==> config.mk <==
export PLATFORM = ihp-sg13g2
export DESIGN_NAME = uart_rx
export DESIGN_NICKNAME = d
export VERILOG_FILES = /design/src/rtl/uart_pkg.sv /design/src/rtl/uart_rx_baud_cnt.sv /design/src/rtl/uart_rx.sv
export SDC_FILE = /design/constraint.sdc
export NUM_CORES = 1
export LEC_CHECK = 0
export ABC_AREA = 1
export BUFFER_PORTS_ARGS = -buffer_cell sg13g2_buf_4
export CAP_MARGIN = 10
export CORE_MARGIN = 20
export CORE_UTILIZATION = 50
export CTS_CLUSTER_SIZE = 8
export DETAILED_ROUTE_END_ITERATION = 8
export MAX_ROUTING_LAYER = Metal4
export PLACE_DENSITY = 0.72
export SETUP_SLACK_MARGIN = 0.15
export SLEW_MARGIN = 10
export SYNTH_ARGS = -nofsm -noshare
export SYNTH_HDL_FRONTEND = slang
export SYNTH_SLANG_ARGS = --single-unit
==> constraint.sdc <==
create_clock -name clock -period 3.1 [get_ports clock]
set_clock_uncertainty 0.2 [all_clocks]
set_input_delay 0.465 -clock clock [delete_from_list [all_inputs] [get_ports clock]]
set_output_delay 0.465 -clock clock [all_outputs]
set_load 0.05 [all_outputs]
==> src/rtl/uart_pkg.sv <==
// uart_pkg: shared constants and types for the UART receiver and its helpers.
//   DATA_BITS        : data bits per frame (fixed at 8)
//   UART_DIV_W       : width of the half-bit divider input
//   uart_rx_state_t  : receiver FSM states; ST_* are the same codes as plain
//                      logic [1:0] constants for case labels and debug ports
//   clamp_div()      : maps divider values 0 and 1 to 1
package uart_pkg;

    localparam int DATA_BITS  = 8;
    localparam int UART_DIV_W = 16;

    typedef enum logic [1:0] {
        IDLE  = 2'd0,
        START = 2'd1,
        DATA  = 2'd2,
        STOP  = 2'd3
    } uart_rx_state_t;

    localparam logic [1:0] ST_IDLE  = IDLE;
    localparam logic [1:0] ST_START = START;
    localparam logic [1:0] ST_DATA  = DATA;
    localparam logic [1:0] ST_STOP  = STOP;

    // A zero-length half period would never expire, so 0 and 1 both run at 1.
    function automatic logic [UART_DIV_W-1:0] clamp_div(input logic [UART_DIV_W-1:0] d);
        return (d < UART_DIV_W'(2)) ? UART_DIV_W'(1) : d;
    endfunction

endpackage

==> src/rtl/uart_rx_baud_cnt.sv <==
// uart_rx_baud_cnt: loadable down-counter with an expiry pulse.
//   clock    : rising-edge system clock
//   reset    : asynchronous active-low reset, counter clears to 0
//   load     : load load_val this cycle (takes priority over counting)
//   load_val : value to load; expiry occurs load_val cycles after the load
//   expire   : high for the cycle in which the count is 1 (the final edge)
//   idle     : high when the counter has run out and sits at 0
module uart_rx_baud_cnt
    import uart_pkg::*;
#(
    parameter int W = UART_DIV_W + 1
) (
    input  logic         clock,
    input  logic         reset,
    input  logic         load,
    input  logic [W-1:0] load_val,
    output logic         expire,
    output logic         idle
);

    logic [W-1:0] cnt_q;
    logic [W-1:0] cnt_d;

    always_comb begin
        cnt_d = cnt_q;
        if (load) begin
            cnt_d = load_val;
        end else if (cnt_q != '0) begin
            cnt_d = cnt_q - W'(1);
        end
    end

    always_ff @(posedge clock or negedge reset) begin
        if (!reset) begin
            cnt_q <= '0;
        end else begin
            cnt_q <= cnt_d;
        end
    end

    // Expiry is flagged while the count is 1 so the owner can reload on the
    // same edge that would otherwise take the counter to 0.
    assign expire = (cnt_q == W'(1));
    assign idle   = (cnt_q == '0);

endmodule

==> src/rtl/uart_rx.sv <==
// uart_rx: 8N1 UART receiver, samples each bit at its centre.
//   clock     : rising-edge system clock
//   reset     : asynchronous active-low reset
//   clock_div : half bit period in clock cycles, latched at start detection
//   rx        : serial line, idle high
//   rx_data   : last valid received byte, held until the next valid frame
//   rx_done   : one-cycle strobe, same edge as rx_data update; no back-pressure,
//               the consumer must take rx_data while rx_done is high or later
//   dbg_state : current FSM state (ST_IDLE/ST_START/ST_DATA/ST_STOP)
// Build option: UART_RX_SYNC_EN adds a two-flop synchronizer (reset to 1) on
// rx; all sample points then fall two cycles later relative to the pin.
module uart_rx
    import uart_pkg::*;
(
    input  logic                  clock,
    input  logic                  reset,
    input  logic [UART_DIV_W-1:0] clock_div,
    input  logic                  rx,
    output logic [DATA_BITS-1:0]  rx_data,
    output logic                  rx_done,
    output logic [1:0]            dbg_state
);

    localparam int         CNT_W    = UART_DIV_W + 1;
    localparam logic [2:0] LAST_IDX = 3'(DATA_BITS - 1);

    logic rx_s;

`ifdef UART_RX_SYNC_EN
    logic [1:0] sync_q;
    logic [1:0] sync_d;

    always_comb begin
        sync_d = {sync_q[0], rx};
    end

    always_ff @(posedge clock or negedge reset) begin
        if (!reset) begin
            sync_q <= 2'b11;
        end else begin
            sync_q <= sync_d;
        end
    end

    assign rx_s = sync_q[1];
`else
    assign rx_s = rx;
`endif

    logic [1:0]            state_q, state_d;
    logic [UART_DIV_W-1:0] div_q, div_d;
    logic [2:0]            idx_q, idx_d;
    logic [DATA_BITS-1:0]  shift_q, shift_d;
    logic [DATA_BITS-1:0]  data_q, data_d;
    logic                  done_q, done_d;

    logic                  cnt_load;
    logic [CNT_W-1:0]      cnt_val;
    logic                  cnt_expire;
    logic                  cnt_idle;
    logic [CNT_W-1:0]      bit_period;

    assign bit_period = {div_q, 1'b0};

    always_comb begin
        state_d  = state_q;
        div_d    = div_q;
        idx_d    = idx_q;
        shift_d  = shift_q;
        data_d   = data_q;
        done_d   = 1'b0;
        cnt_load = 1'b0;
        cnt_val  = '0;

        case (state_q)
            ST_IDLE: begin
                if (!rx_s) begin
                    div_d    = clamp_div(clock_div);
                    cnt_load = 1'b1;
                    cnt_val  = {1'b0, clamp_div(clock_div)};
                    state_d  = ST_START;
                end
            end
            ST_START: begin
                if (cnt_expire) begin
                    if (!rx_s) begin
                        cnt_load = 1'b1;
                        cnt_val  = bit_period;
                        idx_d    = 3'd0;
                        state_d  = ST_DATA;
                    end else begin
                        // Line went back high before mid start bit: glitch.
                        state_d = ST_IDLE;
                    end
                end
            end
            ST_DATA: begin
                if (cnt_expire) begin
                    shift_d[idx_q] = rx_s;
                    cnt_load       = 1'b1;
                    cnt_val        = bit_period;
                    if (idx_q == LAST_IDX) begin
                        state_d = ST_STOP;
                    end else begin
                        idx_d = idx_q + 3'd1;
                    end
                end
            end
            ST_STOP: begin
                if (cnt_expire) begin
                    if (rx_s) begin
                        data_d  = shift_q;
                        done_d  = 1'b1;
                        state_d = ST_IDLE;
                    end
                    // On a framing error the counter is left to run out; the
                    // FSM parks here until the line returns high.
                end else if (cnt_idle && rx_s) begin
                    state_d = ST_IDLE;
                end
            end
            default: begin
                state_d = ST_IDLE;
            end
        endcase
    end

    always_ff @(posedge clock or negedge reset) begin
        if (!reset) begin
            state_q <= ST_IDLE;
            div_q   <= '0;
            idx_q   <= '0;
            shift_q <= '0;
            data_q  <= '0;
            done_q  <= 1'b0;
        end else begin
            state_q <= state_d;
            div_q   <= div_d;
            idx_q   <= idx_d;
            shift_q <= shift_d;
            data_q  <= data_d;
            done_q  <= done_d;
        end
    end

    uart_rx_baud_cnt #(
        .W (CNT_W)
    ) u_baud_cnt (
        .clock    (clock),
        .reset    (reset),
        .load     (cnt_load),
        .load_val (cnt_val),
        .expire   (cnt_expire),
        .idle     (cnt_idle)
    );

    assign rx_data   = data_q;
    assign rx_done   = done_q;
    assign dbg_state = state_q;

endmodule

==> impl_metrics.tcl <==
set metrics [dict create \
    status "finished, final reports clean" \
    share_comb_of_total_power_pct 25.0 \
    worst_r2r_endpoint "u_baud_cnt.cnt_q[7]" \
    total_power_uw 2110 \
    grt_pass1_vias 2297 \
    grt_remaining_overflow 0 \
    n_tap_cell 0 \
    netlist.top_cell.by_area "sg13g2_dfrbpq_1" \
    htree_levels 3 \
    endpoint "u_baud_cnt.cnt_q[7]" \
    setup_ws_ns 1.246 \
    p_sw_share_pct 24.22 \
    fp-row-count 25 \
    route.detailed.wl_per_inst_um 22.91 \
    gp_routability_congestion 0.6234 \
    power.net_switching_uw 511.1 \
    design.core.area_um2 9480 \
    drc_marker_count_from_the_first_detailed_route_iteration 119 \
    worst-slew-pin-transition_ns 0.3356 \
    post_cts_resized 0 \
    clock_input_transition_at_the_sequential_cells_of_the_worst_setup_and_hold_paths_ns 0.05 \
    reg2reg_setup_slack_ns 1.25 \
    post-place-cells 349 \
    area_contributors_post_synth "sg13g2_dfrbpq_1 (53%), sg13g2_nand2_1 (8.8%), sg13g2_mux2_1 (6.8%), sg13g2_o21ai_1 (3.8%), sg13g2_nor2_1 (3.3%)" \
    drive_gt1_share_pct 18.11 \
    worst_r2r_path_depth 10 \
    post-route-period-util_pct 59.80 \
    period_minus_slack_ns 1.854 \
    design.portCount 30 \
    wire_length_of_the_first_global_routing_pass_mm 13.40 \
    most_numerous_cell_in_the_yosys_netlist "sg13g2_nand2_1" \
    share_of_power_burned_in_the_clock_network_pct 12.1 \
    cts_tree "built" \
    ys_dominant_reg_cell "sg13g2_dfrbpq_1" \
    netlist_area_um2 5053 \
    cts_hold_repair_buffers 0 \
    worst_slew_margin_rel_pct 86.61 \
    maxCapViolCount 0 \
    postSynthNetCount 328 \
    power_density_cells_nw_per_um2 372.9 \
    layout-area-overhead-vs-synth_pct 11.99 \
    pwr-share-seq_pct 62.9 \
    drt-pass1-iter-count 4 \
    initial_utilization_pct 53.30 \
    ir_worst_vdd_uv 4025 \
    fin_util_pct 59.69 \
    synth.yosys.seq_area_share_pct 53.33 \
    clock_sinks 55 \
    post-dp-hpwl_mm 6.546 \
    finalSetupTns_ns 0 \
    die-width_um 140.5 \
    insertion_delay_ns 0.24 \
    root_buffer "sg13g2_buf_4" \
    clock.fmax_mhz 539.5 \
    power.internal_uw 1599 \
    clk_path_buf_depth 2 \
    timing.rr.start "u_baud_cnt.cnt_q[6]" \
    dieArea_um2 19750 \
    finish.cell_count_without_fillers 359 \
    timing.critical_path.from "u_baud_cnt.cnt_q[6]" \
    grt_start_max_net_pins 9 \
    numPortBuffers 29 \
    drv_fanout 0 \
    detail-route-antenna-nets 0 \
    synth_area_per_cell_um2 16.35 \
    hp-class "reg -> reg" \
    metal3RoutedLength_mm 3.786 \
    static-leakage-power_uw 0.2647 \
    criticalPathCategory "reg -> reg" \
    signal_arrival_time_at_the_worst_endpoint_ns 1.77 \
    die_h_um 140.5 \
    postSynthCellCount 309 \
    cts_setup_buffers 0 \
    diodes 0 \
    yosys-top-cells-count "sg13g2_nand2_1 (61), sg13g2_dfrbpq_1 (55), sg13g2_inv_1 (30)" \
    yosysWarningCount 1 \
    wl_metal2_mm 4.375 \
    endpoint_kind "register" \
    synth.distinct_cells 27 \
    setup_repair_after_global_routing_missed_its_margin "no" \
    routed_wl_mm 8.223 \
    cp_max_fo 8 \
    worstPathRequired_ns 3.01 \
    grt.total_usage_pct 8.380 \
    post_drt_via_cell_ratio 5.919 \
    cts_inserted_buffers 9 \
    grt_antenna_before_repair 0 \
    vias 2125 \
    yosysTopAreaCellShare_pct 53.33 \
    finalMaxSlewViolations 0 \
    route.detailed.drc 0 \
    dpl_worst_slack_ns 1.126 \
    final_hold_viol_count 0 \
    length_of_routed_metal4_wiring_um 60 \
    cp_startpoint_kind "register" \
    num-nets-final 379 \
    synth.ff_latch_count 55 \
    setup-violations-final 0 \
]
per-layer routing:
metal / global-route usage, % / vias to the layer above / share of wire (%)
Metal4: 0 / 0 / 0.73
Metal2: 14.85 / 947 / 53
Metal5: - / - / 0
Metal1: - / 1158 / -
Metal3: 9.813 / 20 / 46
per-stage QoR:
stage / hold WS, ns / instance area [µm²]
after global placement: 0.08062 / 5523
after detailed placement: 0.08313 / 5523
final: 0.09244 / 5659
after floorplan: 0.06798 / 5053
after global routing: 0.1122 / 5659
after CTS: 0.09719 / 5659
power groups by stage:
stage | Clock (µW) | Combinational (µW) | Sequential (µW)
final | 254 | 528 | 1330
after global routing | 284 | 591 | 1340
after CTS | 261 | 532 | 1330
after detailed placement | 0 | 527 | 1340
after global placement | 0 | 513 | 1340
after floorplan | 0 | 383 | 1340
placed cells by master (no fill, tap or decap):
cell | synthesis | routed
sg13g2_nand2_1 | 61 | 61
sg13g2_dfrbpq_1 | 55 | 55
sg13g2_buf_4 | 1 | 38
sg13g2_inv_1 | 30 | 31
sg13g2_nor2_1 | 23 | 23
sg13g2_o21ai_1 | 21 | 21
sg13g2_buf_1 | 3 | 20
sg13g2_mux2_1 | 19 | 19
sg13g2_a21oi_1 | 17 | 17
sg13g2_nor2_2 | 14 | 14
sg13g2_a22oi_1 | 12 | 12
sg13g2_nor2b_1 | 9 | 9
sg13g2_nand3_1 | 8 | 8
sg13g2_a21oi_2 | 7 | 7
sg13g2_nand2b_1 | 4 | 4
sg13g2_nor3_1 | 4 | 4
sg13g2_xnor2_1 | 3 | 3
sg13g2_nor4_1 | 3 | 3
sg13g2_inv_2 | 2 | 2
sg13g2_nand2_2 | 2 | 2
sg13g2_a21o_1 | 2 | 2
sg13g2_nand2b_2 | 1 | 1
sg13g2_nor2b_2 | 1 | 1
sg13g2_and2_1 | 1 | 1
sg13g2_xor2_1 | 1 | 1
final cells by class:
class | instances | area [µm²]
Sequential cell | 55 | 2694
Clock buffer | 9 | 130.6
Timing Repair Buffer | 49 | 566.1
Inverter | 32 | 177.8
Fill cell | 531 | 3821
Multi-Input combinational cell | 213 | 2085
Clock inverter | 1 | 5.443
flip-flops by register name (all words and copies together) (netlist names):
register	count
rx_done	1
shift_q	8
div_q	16
dbg_state	2
u_baud_cnt.cnt_q	17
idx_q	3
rx_data	8
how the worst min path moves through the flow:
stage,from,depth (start not counted),slack [ns],endpoint
3_3_place_gp,shift_q[1],2,0.08,shift_q[1]
6_report,shift_q[5],2,0.09,shift_q[5]
3_5_place_dp,shift_q[7],2,0.08,shift_q[7]
5_1_grt,shift_q[5],2,0.11,shift_q[5]
4_1_cts,shift_q[7],2,0.1,shift_q[7]
2_1_floorplan,shift_q[5],2,0.07,shift_q[5]
cells by family after synthesis:
logic type      synth area share (%)
compound gates                 11.91
xor+xnor                       1.149
buf+inv                        5.422
flops                          53.33
mux                            6.823
simple gates                   21.37
worst max-delay path, stage by stage, from the launching register on:
cell             delay, ns
sg13g2_dfrbpq_1       0.19
sg13g2_nor2_1         0.10
sg13g2_inv_1          0.06
sg13g2_nor2_2         0.08
sg13g2_nand3_1        0.31
sg13g2_nor2_2         0.24
sg13g2_nor2_2         0.08
sg13g2_buf_1          0.14
sg13g2_buf_1          0.17
sg13g2_o21ai_1        0.08
sg13g2_a21oi_2        0.07
(Power assumes the default switching activity.)
